`src/rtl/instr_fetch_unit_if.sv`:
```
// Instruction-memory request/acknowledge bundle between the fetch unit (master) and memory (slave).
interface instr_fetch_unit_if;
  // imem_req rises with imem_addr and both hold until the cycle imem_ack=1.
  // imem_ack may arrive in the same cycle as the rise; imem_rdata is valid only when it does.
  logic        imem_req;
  logic [31:0] imem_addr;
  logic        imem_ack;
  logic [31:0] imem_rdata;

  modport master (
    output imem_req,
    output imem_addr,
    input  imem_ack,
    input  imem_rdata
  );

  modport slave (
    input  imem_req,
    input  imem_addr,
    output imem_ack,
    output imem_rdata
  );
endinterface

```
`src/rtl/instr_fetch_unit.sv`:
```
// Instruction fetch unit: issues single outstanding imem requests into a small prefetch buffer.
// FETCH_PREFETCH_EN defined gives a 2-entry buffer; undefined gives a 1-entry buffer.
module instr_fetch_unit #(
  parameter logic [31:0] RESET_PC  = 32'h0000_0000,
  parameter logic [31:0] NOP_INSTR = 32'h0000_0013
) (
  input  logic                      clk,
  input  logic                      rst,
  input  logic                      En_StallF,
  input  logic                      BranchTakenE,
  input  logic [31:0]               PCTarget_E,
  instr_fetch_unit_if.master        imem,
  output logic [31:0]               InstrF,
  output logic [31:0]               PC_F,
  output logic [31:0]               PCP4_F,
  output logic                      ValidF,
  output logic [1:0]                fsm_state
);

`ifdef FETCH_PREFETCH_EN
  localparam logic [1:0] DEPTH = 2'd2;
`else
  localparam logic [1:0] DEPTH = 2'd1;
`endif

  typedef enum logic [1:0] {
    IDLE  = 2'd0,
    BUSY  = 2'd1,
    STALE = 2'd2
  } state_t;

  state_t      state_q, state_d;
  logic [31:0] fpc, req_addr, target;
  logic [31:0] buf_pc    [2];
  logic [31:0] buf_instr [2];
  logic [1:0]  count;
  logic        pop, push, room, req_int, wr_idx;

  assign target = PCTarget_E & 32'hFFFF_FFFC;
  assign ValidF = (count != 2'd0);
  assign pop    = ValidF && !En_StallF;
  // A 1-entry buffer may refill in the same cycle its head is consumed.
  assign room   = (count < DEPTH) || ((DEPTH == 2'd1) && pop);
  assign push   = req_int && imem.imem_ack && (state_q != STALE) && !BranchTakenE;
  assign wr_idx = (count != 2'd0) && !((count == 2'd1) && pop);

  always_comb begin
    state_d = state_q;
    req_int = 1'b0;
    unique case (state_q)
      IDLE: begin
        if (!BranchTakenE && room) begin
          req_int = 1'b1;
          if (!imem.imem_ack) state_d = BUSY;
        end
      end
      BUSY: begin
        req_int = 1'b1;
        if (imem.imem_ack)     state_d = IDLE;
        else if (BranchTakenE) state_d = STALE;
      end
      STALE: begin
        req_int = 1'b1;
        if (imem.imem_ack) state_d = IDLE;
      end
      default: state_d = IDLE;
    endcase
  end

  assign imem.imem_req  = req_int && rst;
  assign imem.imem_addr = (state_q == IDLE) ? fpc : req_addr;
  assign fsm_state      = state_q;

  always_ff @(posedge clk) begin
    if (!rst) begin
      state_q  <= IDLE;
      fpc      <= RESET_PC;
      req_addr <= RESET_PC;
      count    <= 2'd0;
    end else begin
      state_q <= state_d;
      // Latch the issue address so a redirect can move fpc while the request is still held.
      if (state_q == IDLE) req_addr <= fpc;
      if (BranchTakenE) begin
        fpc   <= target;
        count <= 2'd0;
      end else begin
        if (push) fpc <= fpc + 32'd4;
        count <= count + {1'b0, push} - {1'b0, pop};
      end
    end
  end

  always_ff @(posedge clk) begin
    if (pop) begin
      buf_pc[0]    <= buf_pc[1];
      buf_instr[0] <= buf_instr[1];
    end
    if (push) begin
      buf_pc[wr_idx]    <= imem.imem_addr;
      buf_instr[wr_idx] <= imem.imem_rdata;
    end
  end

  assign InstrF = ValidF ? buf_instr[0] : NOP_INSTR;
  assign PC_F   = ValidF ? buf_pc[0] : 32'h0;
  assign PCP4_F = ValidF ? (buf_pc[0] + 32'd4) : 32'h0;

endmodule
```
`src/flat_wrapper.sv`:
```
// flat-port wrapper written by rule: the top's interface ports become plain ports
module instr_fetch_unit_flat 
#(
  parameter logic [31:0] RESET_PC  = 32'h0000_0000,
  parameter logic [31:0] NOP_INSTR = 32'h0000_0013
)
  (clk, rst, En_StallF, BranchTakenE, PCTarget_E, InstrF, PC_F, PCP4_F, ValidF, fsm_state, imem_imem_req, imem_imem_addr, imem_imem_ack, imem_imem_rdata);
  instr_fetch_unit_if imem_i ();
  input  logic clk;
  input  logic rst;
  input  logic En_StallF;
  input  logic BranchTakenE;
  input  logic [31:0] PCTarget_E;
  output logic [31:0] InstrF;
  output logic [31:0] PC_F;
  output logic [31:0] PCP4_F;
  output logic ValidF;
  output logic [1:0] fsm_state;
  output wire logic [$bits(imem_i.imem_req)-1:0] imem_imem_req;
  output wire logic [$bits(imem_i.imem_addr)-1:0] imem_imem_addr;
  input wire logic [$bits(imem_i.imem_ack)-1:0] imem_imem_ack;
  input wire logic [$bits(imem_i.imem_rdata)-1:0] imem_imem_rdata;
  assign imem_imem_req = imem_i.imem_req;
  assign imem_imem_addr = imem_i.imem_addr;
  assign imem_i.imem_ack = imem_imem_ack;
  assign imem_i.imem_rdata = imem_imem_rdata;
  instr_fetch_unit #(.RESET_PC(RESET_PC), .NOP_INSTR(NOP_INSTR)) u_core (.clk(clk), .rst(rst), .En_StallF(En_StallF), .BranchTakenE(BranchTakenE), .PCTarget_E(PCTarget_E), .imem(imem_i), .InstrF(InstrF), .PC_F(PC_F), .PCP4_F(PCP4_F), .ValidF(ValidF), .fsm_state(fsm_state));
endmodule
```
`config.mk`:
```
export PLATFORM = asap7
export DESIGN_NAME = instr_fetch_unit_flat
export DESIGN_NICKNAME = d
export VERILOG_FILES = /design/src/rtl/instr_fetch_unit_if.sv /design/src/rtl/instr_fetch_unit.sv /design/src/flat_wrapper.sv
export SDC_FILE = /design/constraint.sdc
export NUM_CORES = 1
export LEC_CHECK = 0
export ABC_AREA = 1
export BUFFER_PORTS_ARGS = -buffer_cell BUFx3_ASAP7_75t_R
export CAP_MARGIN = 40
export CORE_MARGIN = 1
export CORE_UTILIZATION = 30
export CORNER = BC
export CTS_BUF_LIST = BUFx8_ASAP7_75t_R
export CTS_CLUSTER_SIZE = 20
export DETAILED_ROUTE_END_ITERATION = 16
export PLACE_DENSITY = 0.5
export SETUP_SLACK_MARGIN = 10.0
export SYNTH_ARGS = -nofsm -noshare
export SYNTH_HDL_FRONTEND = slang
export SYNTH_SLANG_ARGS = --single-unit
```
`constraint.sdc`:
```
# times in ps, capacitances in fF
create_clock -name clk -period 210 [get_ports clk]
set_input_delay 31.5 -clock clk [delete_from_list [all_inputs] [get_ports clk]]
set_output_delay 31.5 -clock clk [all_outputs]
set_load 2 [all_outputs]
```
`asap7_excerpts/config.mk`:
```
# Some lines of asap7/config.mk
# A value set with ?= is a default, which the design's own settings replace.
export DONT_USE_CELLS          = *x1p*_ASAP7* *xp*_ASAP7*
export DONT_USE_CELLS          += SDF* ICG*
export PLACE_DENSITY ?= 0.60
export MIN_ROUTING_LAYER       ?= M2
export MIN_CLK_ROUTING_LAYER   ?= M4
export MAX_ROUTING_LAYER       ?= M7
```
`asap7_excerpts/tech.lef`:
```
# Some lines of asap7/lef/asap7_tech_1x_201209.lef
LAYER M1
  TYPE ROUTING ;
  DIRECTION VERTICAL ;
  PITCH 0.036 ;
  WIDTH 0.018 ;
END M1
LAYER M2
  TYPE ROUTING ;
  DIRECTION HORIZONTAL ;
  WIDTH 0.018 ;
  PITCH 0.045 0.036 ;
END M2
LAYER M3
  TYPE ROUTING ;
  DIRECTION VERTICAL ;
  PITCH 0.036 ;
  WIDTH 0.018 ;
END M3
LAYER M4
  TYPE ROUTING ;
  DIRECTION HORIZONTAL ;
  PITCH 0.048 ;
  WIDTH 0.024 ;
END M4
LAYER M5
  TYPE ROUTING ;
  DIRECTION VERTICAL ;
  PITCH 0.048 ;
  WIDTH 0.024 ;
END M5
LAYER M6
  TYPE ROUTING ;
  DIRECTION HORIZONTAL ;
  PITCH 0.064 ;
  WIDTH 0.032 ;
END M6
LAYER M7
  TYPE ROUTING ;
  DIRECTION VERTICAL ;
  PITCH 0.064 ;
  WIDTH 0.032 ;
  TYPE ROUTING ;
  DIRECTION VERTICAL ;
END M7
# Some lines of asap7/lef/asap7sc7p5t_28_R_1x_220121a.lef
SITE asap7sc7p5t
  CLASS CORE ;
  SIZE 0.054 BY 0.270 ;
END asap7sc7p5t
```
`asap7_excerpts/setRC.tcl`:
```
# Some lines of asap7/setRC.tcl
# Resistance in kohm and capacitance in fF, per um of wire. Final timing uses extracted values instead.
set_layer_rc -layer M2 -resistance 4.62311E-02 -capacitance 1.84542E-01
set_layer_rc -layer M3 -resistance 3.63251E-02 -capacitance 1.53955E-01
set_layer_rc -layer M4 -resistance 2.03083E-02 -capacitance 1.89434E-01
set_layer_rc -layer M5 -resistance 1.93005E-02 -capacitance 1.71593E-01
set_layer_rc -layer M6 -resistance 1.18619E-02 -capacitance 1.76146E-01
set_layer_rc -layer M7 -resistance 1.25311E-02 -capacitance 1.47030E-01
set_wire_rc -signal -resistance 3.23151E-02 -capacitance 1.73323E-01
set_wire_rc -clock -resistance 5.13971E-02 -capacitance 1.44549E-01
```
`asap7_excerpts/cells.lib`:
```
/* An excerpt, not the whole library; the values are those that the flow read. Cells: for some kinds
   of gate, the type with the most instances after synthesis (run 1). Some cells of the worst setup
   path after layout (run 1) are included. Some of that path's arcs have their delay table, in full.
   Further tables are examples, with their first few index points only. Units and nominal
   conditions, the same in each file, are given once. Other cells, attributes and tables are
   omitted. */
/* asap7/lib/NLDM/asap7sc7p5t_AO_RVT_FF_nldm_211120.lib.gz */
library (asap7sc7p5t_AO_RVT_FF_nldm_211120) {
  delay_model : table_lookup;
  capacitive_load_unit (1,ff);
  leakage_power_unit : "1pW";
  time_unit : "1ps";
  voltage_unit : "1V";
  input_threshold_pct_fall : 50;
  input_threshold_pct_rise : 50;
  nom_temperature : 0;
  nom_voltage : 0.77;
  output_threshold_pct_fall : 50;
  output_threshold_pct_rise : 50;
  slew_lower_threshold_pct_fall : 10;
  slew_lower_threshold_pct_rise : 10;
  slew_upper_threshold_pct_fall : 90;
  slew_upper_threshold_pct_rise : 90;
  operating_conditions (PVT_0P77V_0C) {
    process : 1;
    temperature : 0;
    voltage : 0.77;
  }
  lu_table_template (delay_template_7x7_x1) {
    variable_1 : input_net_transition;
    variable_2 : total_output_net_capacitance;
  }
  cell (AO21x1_ASAP7_75t_R) {
    area : 0.08748;
    pin (Y) {
      direction : output;
      function : "(A1 * A2) + (B)";
      timing () {
        related_pin : "A2";
        timing_sense : positive_unate;
        timing_type : combinational;
        cell_rise (delay_template_7x7_x1) {
          index_1 ("5, 10, 20, 40, 80, 160, 320");
          index_2 ("0.72, 1.44, 2.88, 5.76, 11.52, 23.04, 46.08");
          values ( \
            "12.3905, 14.6609, 18.7278, 26.4243, 41.5564, 71.7318, 132", \
            "13.773, 16.0403, 20.1113, 27.8128, 42.9539, 73.1253, 133.401", \
            "15.9433, 18.2661, 22.3658, 30.0145, 45.1426, 75.31, 135.583", \
            "18.6427, 20.9522, 25.113, 32.9493, 48.1292, 78.3025, 138.572", \
            "22.2918, 24.644, 28.7704, 36.5386, 51.8416, 82.3442, 142.557", \
            "26.7957, 29.3292, 33.5759, 41.3537, 56.4963, 86.8103, 147.537", \
            "31.6977, 34.6586, 39.2014, 47.1008, 62.3716, 92.7601, 153.257" \
          );
        }
      }
    }
    pin (A1) {
      direction : input;
      capacitance : 0.620008;
    }
    pin (A2) {
      direction : input;
      capacitance : 0.634173;
    }
    pin (B) {
      direction : input;
      capacitance : 0.634463;
    }
  }
}
/* asap7/lib/NLDM/asap7sc7p5t_INVBUF_RVT_FF_nldm_220122.lib.gz */
library (asap7sc7p5t_INVBUF_RVT_FF_nldm_211120) {
  lu_table_template (delay_template_7x7_x1) {
    variable_1 : input_net_transition;
    variable_2 : total_output_net_capacitance;
  }
  cell (INVx1_ASAP7_75t_R) {
    area : 0.04374;
    leakage_power () {
      value : 32.6162;
    }
    pin (Y) {
      direction : output;
      function : "!A";
      timing () {
        related_pin : "A";
        timing_sense : negative_unate;
        timing_type : combinational;
        cell_rise (delay_template_7x7_x1) {
          index_1 ("5, 10, 20, 40, 80, 160, 320");
          index_2 ("0.72, 1.44, 2.88, 5.76, 11.52, 23.04, 46.08");
          values ( \
            "5.14806, 7.10554, 10.9386, 18.4988, 33.611, 63.8098, 124.057", \
            "6.61307, 8.77241, 12.5882, 20.1878, 35.2695, 65.3812, 125.717", \
            "8.68634, 11.5546, 16.0743, 23.6779, 38.7117, 68.7532, 129.057", \
            "11.5826, 15.3862, 21.4407, 30.6086, 45.8807, 76.0423, 136.01", \
            "15.5679, 20.7902, 28.861, 41.2033, 59.6935, 89.9615, 149.886", \
            "21.3729, 28.3053, 39.0587, 55.8996, 80.5968, 117.616, 178.899", \
            "30.1036, 39.2435, 53.6985, 75.924, 109.691, 159.007, 233.942" \
          );
        }
      }
    }
    pin (A) {
      direction : input;
      capacitance : 0.683716;
    }
  }
}
/* asap7/lib/NLDM/asap7sc7p5t_SIMPLE_RVT_FF_nldm_211120.lib.gz */
library (asap7sc7p5t_SIMPLE_RVT_FF_nldm_250407) {
  lu_table_template (delay_template_7x7) {
    variable_1 : input_net_transition;
    variable_2 : total_output_net_capacitance;
  }
  cell (AND3x4_ASAP7_75t_R) {
    area : 0.20412;
    pin (Y) {
      direction : output;
      function : "(A * B * C)";
      timing () {
        related_pin : "B";
        timing_sense : positive_unate;
        timing_type : combinational;
        cell_rise (delay_template_7x7) {
          index_1 ("5, 10, 20, 40, 80, 160, 320");
          index_2 ("2.88, 5.76, 11.52, 23.04, 46.08, 92.16, 184.32");
          values ( \
            "20.2671, 23.2201, 28.1157, 36.6061, 52.3775, 83.2074, 144.587", \
            "21.4105, 24.361, 29.2578, 37.7522, 53.5345, 84.3551, 145.737", \
            "23.5079, 26.4497, 31.3484, 39.8585, 55.6208, 86.4548, 147.857", \
            "26.7587, 29.7602, 34.7476, 43.3401, 59.1594, 89.9965, 151.379", \
            "31.1876, 34.2782, 39.3146, 47.9749, 63.9602, 94.8904, 156.274", \
            "36.4613, 39.7673, 44.8964, 53.6192, 69.5843, 100.59, 162.211", \
            "41.6192, 45.2373, 50.8444, 59.8789, 75.9403, 106.928, 168.425" \
          );
        }
      }
    }
    pin (A) {
      direction : input;
      capacitance : 1.08526;
    }
    pin (B) {
      direction : input;
      capacitance : 1.04071;
    }
    pin (C) {
      direction : input;
      capacitance : 1.07619;
    }
  }
  cell (NOR2x1_ASAP7_75t_R) {
    area : 0.08748;
    cell_leakage_power : 45.8729;
    leakage_power () {
      value : 45.8729;
    }
    pin (Y) {
      direction : output;
      function : "(!A * !B)";
    }
    pin (A) {
      direction : input;
      capacitance : 1.08944;
    }
    pin (B) {
      direction : input;
      capacitance : 1.10419;
    }
  }
}
/* asap7/lib/NLDM/asap7sc7p5t_SEQ_RVT_FF_nldm_220123.lib */
library (asap7sc7p5t_SEQ_RVT_FF_nldm_220123) {
  power_lut_template (passive_power_template_7x1) {
    variable_1 : input_transition_time;
  }
  cell (DFFHQNx1_ASAP7_75t_R) {
    area : 0.2916;
    leakage_power () {
      value : 150.698;
    }
    pin (QN) {
      direction : output;
      function : "IQN";
    }
    pin (CLK) {
      direction : input;
      capacitance : 0.52201;
      internal_power () {
        when : "(!D * !QN)";
        fall_power (passive_power_template_7x1) {
          index_1 ("5, 10");
          values ( \
            "0.729938, 0.724046" \
          );
        }
      }
    }
    pin (D) {
      direction : input;
      capacitance : 0.62135;
    }
    ff (IQN,IQNN) {
      clocked_on : "CLK";
      next_state : "!D";
    }
  }
}
```
* Use of the excerpt's cells after synthesis (run 1) *
cells by type
  cell type                      number  total area (µm²)
  NOR2x1                         336     29.393
  DFFHQNx1                       194     56.570
  INVx1                          155     6.780
  AO21x1                         110     9.623
  types not in the excerpt (25)  655     67.272
  total                          1450    169.638

* Slew, load and delay along the final worst setup path (run 1) *
Extracted parasitics: loads include the wires, and delays are computed at the effective capacitance, not at the whole load.

start of the path
  kind = flip-flop to output port
  clock arrival at the launching flip-flop = 52.8 ps

arc by arc
  cell type  arc      edge in and out  input wire delay (ps)  input slew (ps)  fanout  load (fF)  arc delay (ps)
  DFFHQNx1   CLK->QN  rise->fall       0.0                    14.7             2       2.54       42.9
  BUFx6f     A->Y     fall->fall       0.1                    23.4             3       2.78       17.1
  INVx1      A->Y     fall->rise       0.2                    6.3              3       3.65       13.2
  AND3x4     B->Y     rise->rise       0.4                    24.2             2       3.35       24.5
  AND4x1     D->Y     rise->rise       0.4                    11.5             2       1.98       27.0
  AO21x1     A2->Y    rise->rise       0.1                    18.1             1       2.59       20.9
  NOR2x1     A->Y     rise->fall       0.5                    19.1             1       1.04       11.5
  BUFx3      A->Y     fall->fall       0.1                    12.2             1       2.26       15.3

end of the path
  data arrival time = 227.2 ps
  required time = 178.5 ps
  setup slack = -48.7 ps

==> results.toml, run 1 <==
[sta]
setup_slack_ps = -48.7
fmax_mhz = 3870
setup_viol = 280
finalSetupTns_ps = -4031
holdWs_ps = 4.45
worst_pin_slew_ps = 89.4
fin_skew_ps = 5.62
hold_viol = 0
slew_headroom_pct = 72.0
period_minus_slack_ps = 259
period_share_pct = 123
rsz0062_at_grt = "true"
slew_violations = 0

[critical_path]
path_cells = "BUFx6f -> INVx1 -> AND3x4 -> AND4x1 -> AO21x1 -> NOR2x1 -> BUFx3"
cp_slowest_cell = "DFFHQNx1"
critPathLaunchType = "flip-flop"
critPathMaxFanout = 3
path_class = "reg -> out"
cp.arrival_ps = 227
cp.required_ps = 179
end_kind = "output port"
critPathMaxStageDelay_ps = 43
reg2regPathDepth = 10
rrSetupSlack_ps = -18
rr_endpoint = "u_core.buf_instr[1][7]"
r2r-start = "u_core.fsm_state[1]"

[grt]
grt_overflow = 0
grt_usage_pct = 8.75
grt_max_degree = 36
grt_pass1_vias = 12500
grt_pass1_wl_mm = 7.15

[routing]
dr.first_iter.drc_count = 140
post_drt_wl_per_cell_um = 2.25
vias_per_cell = 6.33
drt_wl_total_mm = 4.76
ant_nets = 0
num_vias = 13400
dr.pass1.iters = 3
drc = 0
route.m3.wl_mm = 2.35
drt-m2-wl_mm = 1.98
dr_wl_m4_um = 275

[clocking]
cts_buffers = 17
clock_latency_ps = 54
cts.clk_slew.worst_paths_ps = 16
h-tree-depth = 4
clock-sinks = 194
cts_tree = "done"
cts-root-buf = "BUFx8"
clockBufferDepth = 2

[yosys]
synth_area_leader_cell = "DFFHQNx1"
post_synth_num_cell_types = 29
synth_seq_cells = 194
synth_ff_type = "DFFHQNx1"
synth_top_cell_area_share_pct = 33.3
syn_nets = 1519
syn_inst = 1450
yosys-top-cells-area = "DFFHQNx1 (33%), NOR2x1 (17%), AOI21x1 (7.8%), OAI21x1 (7.4%), NAND2x1 (7.1%)"
synth_most_common_cell = "NOR2x1"
async_flop_share_pct = 0
synth_area_per_cell_um2 = 0.117
synth_area_um2 = 170
yosysSeqAreaShare_pct = 33.3
synth_warnings = 1
ys_top_cells_by_count = "NOR2x1 (336), DFFHQNx1 (194), INVx1 (155), NAND2x1 (138), AOI21x1 (114)"

[power]
p_leak_nw = 188
power_mw = 4.90
max-vdd-ir-drop_mv = 5.54
power_density_nw_per_um2 = 19500

[outcome]
outcome = "finished with violations"
violations = "setup timing"

[hold_path]
min_path_cells = 4
worstHoldEndpoint = "u_core.buf_instr[0][28]"
hold_path.class = "in -> reg"
hp-start = "imem_imem_rdata[28]"

[final_layout]
layout-drive-gt1-share_pct = 51.0
syn_to_final_growth_pct = 47.8
nets = 2002
final_cells = 2120
fillerInstances = 2771
antenna_cells = 0

[floorplan]
die_area_um2 = 665
initial_utilization_pct = 30.5
core_um2 = 557
die_x_um = 25.8
fp.dieH_um = 25.8
fp-row-count = 87
pin_count = 201

[run]
cap_violations = 0

[placed_design]
io_buffer_count = 198
dp_cells = 1876
place_congestion = 0.572
dp_hpwl_mm = 3.50
per-stage QoR:
step | util [%] | worst slack (ps) | instance area, um^2
finish | 45.0 | -48.7 | 251
global route | 45.0 | -60.5 | 251
CTS | 43.2 | -52.9 | 241
detailed placement | 36.0 | -9.81 | 201
global placement | 36.0 | -7.47 | 201
floorplan | - | 1.28 | 171
flip-flops by register name, summed over array words and instances (netlist names):
register and count:
u_core.buf_instr 64, u_core.buf_pc 64, u_core.count 2, u_core.fpc 30, u_core.fsm_state 2, u_core.req_addr 32
cell usage in the layout, fill, tap and decap left out, types with 34 or more instances in the layout:
cell type	n
NAND2x2	34
NAND2x1	105
DFFHQNx1	188
NOR2x1	128
NOR2x2	209
BUFx2	94
AOI21x1	114
BUFx6f	75
BUFx3	330
AND2x2	59
AO21x1	98
BUFx12f	61
OAI21x1	107
INVx1	153
where the power goes:
group | internal [mW] | switching (mW)
Clock | 0.424 | 0.545
Sequential | 1.78 | 0.258
Combinational | 0.966 | 0.931
worst max-delay path, delay by kind of cell (launching register included):
family                 cells  cell delay (ps)
and+or+nand+nor            3               63
buffers and inverters      3               46
DFF                        1               43
AOI/OAI and AO/OA          1               21
final cells by class:
| class | count | area (um^2) | share of cell area, % |
|---|---|---|---|
| Sequential cell | 194 | 56.7 | 22.6 |
| Timing Repair Buffer | 577 | 65.5 | 26.1 |
| Clock buffer | 18 | 3.15 | 1.26 |
| Tap cell | 174 | 5.07 | 2.02 |
| Clock inverter | 14 | 1.50 | 0.599 |
| Inverter | 160 | 7.28 | 2.90 |
| Multi-Input combinational cell | 983 | 112 | 44.5 |
how the worst max path moves through the flow:
stage | start | end
after CTS | u_core.buf_pc[0][8] | PCP4_F[16]
after global placement | u_core.fsm_state[1] | u_core.buf_instr[0][19]
after floorplan | u_core.fsm_state[1] | u_core.buf_pc[0][24]
final | u_core.buf_pc[0][9] | PCP4_F[24]
after detailed placement | u_core.fsm_state[1] | u_core.buf_instr[0][19]
after global routing | u_core.buf_pc[0][8] | PCP4_F[16]
cells by family after synthesis:
logic type | Yosys count | synth area share (%)
compound gates | 356 | 22.6
flops | 194 | 33.3
buf+inv | 275 | 10.1
xor+xnor | 11 | 1.04
simple gates | 614 | 32.9
metal layers:
layer	part of all wire, %	GRT usage [%]	vias up
M7	0	0	-
M6	0	0	0
M5	3.2	2.56	0
M1	-	-	5493
M3	49	17.5	521
M2	42	20.3	7245
M4	5.8	2.24	154
repair_timing:
| item | CTS | global route |
|---|---|---|
| pin swaps | 46 | 43 |
| endpoints found under the hold margin | 95 | 14 |
| setup buffers | 60 | 34 |
| hold buffers | 84 | 10 |
| setup endpoints to repair | 279 | 289 |
| gates resized for setup | 352 | 140 |
| cloned | 29 | 2 |
Note: power is estimated with default switching activity, not from simulation.
==> run 2, diff against run 1 <==
--- a/config.mk
+++ b/config.mk
@@ -5,7 +5,6 @@
 export SDC_FILE = /design/constraint.sdc
 export NUM_CORES = 1
 export LEC_CHECK = 0
-export ABC_AREA = 1
 export BUFFER_PORTS_ARGS = -buffer_cell BUFx3_ASAP7_75t_R
 export CAP_MARGIN = 40
 export CORE_MARGIN = 1
@@ -14,7 +13,7 @@
 export CTS_BUF_LIST = BUFx8_ASAP7_75t_R
 export CTS_CLUSTER_SIZE = 20
 export DETAILED_ROUTE_END_ITERATION = 16
-export PLACE_DENSITY = 0.5
+export PLACE_DENSITY = 0.51
 export SETUP_SLACK_MARGIN = 10.0
 export SYNTH_ARGS = -nofsm -noshare
 export SYNTH_HDL_FRONTEND = slang
==> run 2 against run 1 <==
The flow still finishes with violations (setup timing); largest cell class unchanged; maximum frequency shrank 19%; first-iteration DRC count up 70%; non-clock buffer count fell by 25; die area shrank 16%; clock-buffer cell count is 2 higher; setup slack worse by 59 ps; clock power about the same.
==> results.toml, run 2 <==
[clocking]
cts_tree = "done"
cts.clk_slew.worst_paths_ps = 14
clock_latency_ps = 52
cts-root-buf = "BUFx8"
clock-sinks = 194
clockBufferDepth = 2
h-tree-depth = 4
cts_buffers = 17

[yosys]
synth_seq_cells = 194
async_flop_share_pct = 0
synth_comb_area_leader = "simple AND/OR/NAND/NOR gates"
synth_most_common_cell = "DFFHQNx1"
synth_xor_area_share_pct = 1.02
synth_area_per_cell_um2 = 0.129
synth_top_cell_area_share_pct = 40.1
synth_area_leader_cell = "DFFHQNx1"
synth_ff_type = "DFFHQNx1"
synth_fa_ha_area_share_pct = 0
yosysSeqAreaShare_pct = 40.1
post_synth_num_cell_types = 29
syn_nets = 1162
ys_top_cells_by_count = "DFFHQNx1 (194), NAND2x1 (143), NOR2x1 (112), BUFx2 (99), AOI21x1 (82)"
synth_simple_gate_area_share_pct = 27.5
synth_warnings = 1
synth_area_um2 = 141
syn_inst = 1093
yosys-top-cells-area = "DFFHQNx1 (40%), NAND2x1 (8.9%), NOR2x1 (6.9%), AOI21x1 (6.8%), OA211x2 (5.8%)"
synth_compound_area_share_pct = 24.6

[sta]
slew_headroom_pct = 71.9
setup_slack_ps = -108
fin_skew_ps = 3.18
fmax_mhz = 3140
slew_violations = 0
period_share_pct = 151
period_minus_slack_ps = 318
finalSetupTns_ps = -4194
setup_viol = 260
rsz0062_at_grt = "true"
hold_viol = 0
worst_pin_slew_ps = 89.8

[critical_path]
end_kind = "output port"
rrSetupSlack_ps = -16
r2r-start = "u_core.fpc[5]"
critPathLaunchType = "flip-flop"
critPathMaxFanout = 9
reg2regPathDepth = 7
rr_endpoint = "u_core.fpc[31]"
cp.required_ps = 179
path_class = "reg -> out"
cp.arrival_ps = 287

[hold_path]
hold_path.class = "in -> reg"
hp-start = "rst"
min_path_cells = 2
worstHoldEndpoint = "u_core.fpc[13]"

[final_layout]
mostFrequentLayoutCells = "BUFx3 (343), DFFHQNx1 (194), NAND2x1 (92), BUFx6f (84), AOI21x1 (82)"
layout-drive-gt1-share_pct = 60.1
syn_to_final_growth_pct = 50.6
reg_top3 = "u_core.buf_instr x64, u_core.buf_pc x64, u_core.req_addr x32"
nets = 1625
final_common_cell = "BUFx3"
final_cells = 1729
antenna_cells = 0

[power]
power_mw = 4.19
power_density_nw_per_um2 = 19700
max-vdd-ir-drop_mv = 9.20
p_leak_nw = 174

[routing]
dr.pass1.iters = 3
drt-m2-wl_mm = 1.80
vias_per_cell = 6.84
drc = 0
ant_nets = 0
dr.first_iter.drc_count = 238
drt_wl_total_mm = 4.20
route.m3.wl_mm = 2.01
num_vias = 11800
post_drt_wl_per_cell_um = 2.43
dr_wl_m4_um = 290

[grt]
grt_usage_pct = 8.60
grt_pass1_vias = 10400
grt_max_degree = 41
grt_overflow = 0
grt_pass1_wl_mm = 5.97

[floorplan]
die_area_um2 = 561
core_um2 = 468
pin_count = 201
initial_utilization_pct = 30.2
fp-row-count = 80
fp.dieH_um = 23.7
die_x_um = 23.7

[placed_design]
dp_cells = 1465
place_congestion = 0.530
io_buffer_count = 198
pre_cts_slack_ps = -60.5
dp_hpwl_mm = 2.56

[outcome]
outcome = "finished with violations"
violations = "setup timing"

[run]
cap_violations = 0
-- run 2: cell count changes after synthesis, moves of 32 or more --
cell,change
INVx1,-126
OA211x2,+68
AO21x1,-59
NOR2x1,-224
OAI21x1,-94
OA21x2,+47
AOI21x1,-32
-- run 2: cell type report --
type / instances / area (um^2)
clock buffer: 20 / 3.50
clock inverter: 12 / 0.787
fill: 2300 / 255
inverter: 29 / 1.36
multi-input combinational: 762 / 83.7
sequential: 194 / 56.6
tap: 160 / 4.67
timing repair buffer: 552 / 61.9
-- run 2: per-layer routing --
layer	vias to the layer above	part of all wire (%)	global-route usage, %
M7	-	0	0
M6	0	0	0
M5	0	2.4	2.04
M4	103	6.9	2.89
M3	531	48	16.2
M2	6532	43	21.0
M1	4656	-	-
-- run 2: critical path: stages (launching register included) --
cell and delay [ps]:
DFFHQNx1 38, OR5x1 37, OR4x1 32, OR4x1 27, BUFx6f 16, OR4x1 28, XOR2x2 26, AND2x2 14
BUFx3 13
-- run 2: worst max-delay path by stage --
stage	from	end	depth (start not counted)
final	u_core.buf_pc[0][2]	PCP4_F[22]	8
after global routing	u_core.buf_pc[0][2]	PCP4_F[22]	8
after CTS	u_core.buf_pc[0][5]	PCP4_F[31]	8
after detailed placement	u_core.buf_pc[0][6]	PCP4_F[22]	8
after global placement	u_core.buf_pc[0][6]	PCP4_F[22]	8
after floorplan	u_core.buf_pc[0][3]	PCP4_F[29]	8
-- run 2: cell families (layout without fill, tap and decap cells) --
logic type             count (synthesis)  in the layout
AO/OA/AOI/OAI                        315            315
XOR/XNOR                               9              9
buffers and inverters                139            613
flip-flops                           194            194
AND/OR/NAND/NOR                      436            438
-- run 2: what timing repair did --
item                                    in CTS  in global routing
hold endpoints to repair                    47                 13
hold buffers                                49                 13
setup buffers                               80                 52
endpoints found under the setup margin     166                289
gates resized for setup                    216                180
cloned                                      31                 22
pin swaps                                   92                 99
-- run 2: power by group --
part / internal, mW / switching, mW / leakage (nW) / total (mW)
clock: 0.452 / 0.519 / 3.53 / 0.971
combinational: 0.740 / 0.564 / 143 / 1.30
sequential: 1.73 / 0.188 / 28.0 / 1.92
total: 2.92 / 1.27 / 174 / 4.19
-- run 2: through the flow --
| step | area, um^2 | hold WS [ps] | utilization (%) |
|---|---|---|---|
| CTS | 198 | 0.0211 | 42.2 |
| global placement | 169 | 36.5 | 36.1 |
| detailed placement | 169 | 36.8 | 36.1 |
| finish | 212 | 3.77 | 45.4 |
| floorplan | 146 | 34.5 | - |
| global route | 212 | 0.0150 | 45.4 |
==> run 3, diff against run 2 <==
--- a/config.mk
+++ b/config.mk
@@ -13,7 +13,7 @@
 export CTS_BUF_LIST = BUFx8_ASAP7_75t_R
 export CTS_CLUSTER_SIZE = 20
 export DETAILED_ROUTE_END_ITERATION = 16
-export PLACE_DENSITY = 0.51
+export PLACE_DENSITY = 0.46
 export SETUP_SLACK_MARGIN = 10.0
 export SYNTH_ARGS = -nofsm -noshare
 export SYNTH_HDL_FRONTEND = slang
==> constraint.sdc (replaced) <==
# times in ps, capacitances in fF
create_clock -name clk -period 410 [get_ports clk]
set_input_delay 61.5 -clock clk [delete_from_list [all_inputs] [get_ports clk]]
set_output_delay 61.5 -clock clk [all_outputs]
set_load 2 [all_outputs]
==> run 3 against run 2 <==
The run now ends clean; total power shrank 54%; die area is the same; setup slack gained 140 ps; worst hold slack gained 18 ps; critical path depth shrank 1; clock skew grew 0.24 ps; largest power group unchanged.
==> results.toml, run 3 (synthesis gave the netlist of run 2 again) <==
[sta]
period_share_pct = 93.4
fin_skew_ps = 3.42
slew_violations = 0
finalSetupTns_ps = 0
setup_slack_ps = 27.3
rsz0062_at_grt = "false"
worst_pin_slew_ps = 246
slew_headroom_pct = 23.3
period_minus_slack_ps = 383
setup_viol = 0
hold_viol = 0
fmax_mhz = 2610

[placed_design]
pre_cts_slack_ps = 51.5
dpl-instance-area_um2 = 157
place_congestion = 0.519
io_buffer_count = 198
dp_hpwl_mm = 2.41

[final_layout]
reg_top3 = "u_core.buf_instr x64, u_core.buf_pc x64, u_core.req_addr x32"
final_common_cell = "BUFx3"
fin_area_um2 = 162
antenna_cells = 0
mostFrequentLayoutCells = "BUFx3 (214), DFFHQNx1 (191), NAND2x1 (143), NOR2x1 (112), AOI21x1 (82)"
syn_to_final_growth_pct = 14.8
utilization_pct = 34.6
fillerInstances = 2238
layout-drive-gt1-share_pct = 38.6
nets = 1291

[clocking]
cts_tree = "done"
cts.clk_slew.worst_paths_ps = 16
clockBufferDepth = 2
clock_latency_ps = 53
clock-sinks = 194
cts-root-buf = "BUFx8"
h-tree-depth = 4
cts_buffers = 17
ctsHoldBuffers = 0

[power]
power_mw = 1.92
power_density_nw_per_um2 = 11800
p_leak_nw = 108
max-vdd-ir-drop_mv = 4.43

[critical_path]
r2r-start = "u_core.fsm_state[1]"
critPathMaxStageDelay_ps = 55
path_class = "reg -> out"
reg2regPathDepth = 8
path_depth = 7
path_cells = "OR5x1 -> OR4x2 -> OR4x2 -> OR4x1 -> XOR2x2 -> AND2x2 -> BUFx3"
crit_family = "simple AND/OR/NAND/NOR gates"
critPathLaunch = "u_core.buf_pc[0][2]"
cp.required_ps = 349
rr_endpoint = "u_core.buf_pc[1][26]"
path_buf_inv = 1
cp_slowest_cell = "DFFHQNx2"
rrSetupSlack_ps = 112
end_kind = "output port"
critPathLaunchType = "flip-flop"
critPathMaxFanout = 8
cp.arrival_ps = 321
cp-endpoint = "PCP4_F[22]"
path_common_cell = "OR4x2"

[outcome]
outcome = "completed"

[floorplan]
core_um2 = 468
fp-row-count = 80
die_area_um2 = 561
die_x_um = 23.7
pin_count = 201
fp.dieH_um = 23.7
initial_utilization_pct = 30.2

[routing]
drc = 0
ant_nets = 0
drt_wl_total_mm = 3.37
dr.pass1.iters = 3
dr.first_iter.drc_count = 258
post_drt_wl_per_cell_um = 2.41
num_vias = 9891
vias_per_cell = 7.09

[grt]
grt_pass1_vias = 8929
grt_overflow = 0
grt_max_degree = 64
grt_pass1_wl_mm = 5.11
grt_usage_pct = 7.32

[hold_path]
hold_path.class = "in -> reg"

[run]
cap_violations = 0
==> run 3: per-layer routing <==
layer	track usage (%)	wire (um)	up-vias
M7	0	0	-
M6	0	0	0
M5	2.09	106	0
M4	2.86	250	113
M3	12.7	1420	409
M2	18.5	1590	5383
M1	-	-	3986
==> run 3: where the power goes <==
| group | internal [mW] | switching [mW] | total [mW] |
|---|---|---|---|
| sequential | 0.887 | 0.113 | 1.00 |
| clock | 0.221 | 0.290 | 0.511 |
| combinational | 0.221 | 0.184 | 0.405 |
| total | 1.33 | 0.587 | 1.92 |
==> run 3: area by class of cell <==
| cell class | count | area (um^2) | area share, % |
|---|---|---|---|
| Multi-Input combinational cell | 760 | 75.1 | 46.3 |
| Tap cell | 160 | 4.67 | 2.88 |
| Timing Repair Buffer | 220 | 19.8 | 12.2 |
| Sequential cell | 194 | 56.6 | 34.9 |
| Clock buffer | 18 | 3.15 | 1.94 |
| Inverter | 29 | 1.27 | 0.783 |
| Clock inverter | 14 | 1.50 | 0.927 |
==> run 3: what timing repair did <==
| action | in CTS | in global routing |
|---|---|---|
| endpoints found under the setup margin | 10 | 0 |
| hold endpoints to repair | 0 | 0 |
| resized for setup | 5 | 0 |
| setup buffers | 4 | 0 |
==> run 3: per-stage QoR <==
stage	hold WS, ps	std cells
2_1_floorplan	36.5	1093
3_3_place_gp	37.3	1358
3_5_place_dp	37.6	1359
4_1_cts	14.3	1395
5_1_grt	15.8	1395
6_report	21.5	1395
==> run 3: how the worst min path moves through the flow <==
stage / from / to / slack (ps) / cells after the start
final: imem_imem_rdata[1] / u_core.buf_instr[1][1] / 21 / 2
after global routing: imem_imem_rdata[27] / u_core.buf_instr[1][27] / 16 / 2
after global placement: u_core.buf_instr[0][31] / u_core.buf_instr[0][31] / 37 / 1
after CTS: imem_imem_rdata[27] / u_core.buf_instr[1][27] / 14 / 2
after detailed placement: u_core.buf_instr[0][7] / u_core.buf_instr[0][7] / 38 / 1
after floorplan: u_core.buf_pc[0][0] / u_core.buf_pc[0][0] / 37 / 1
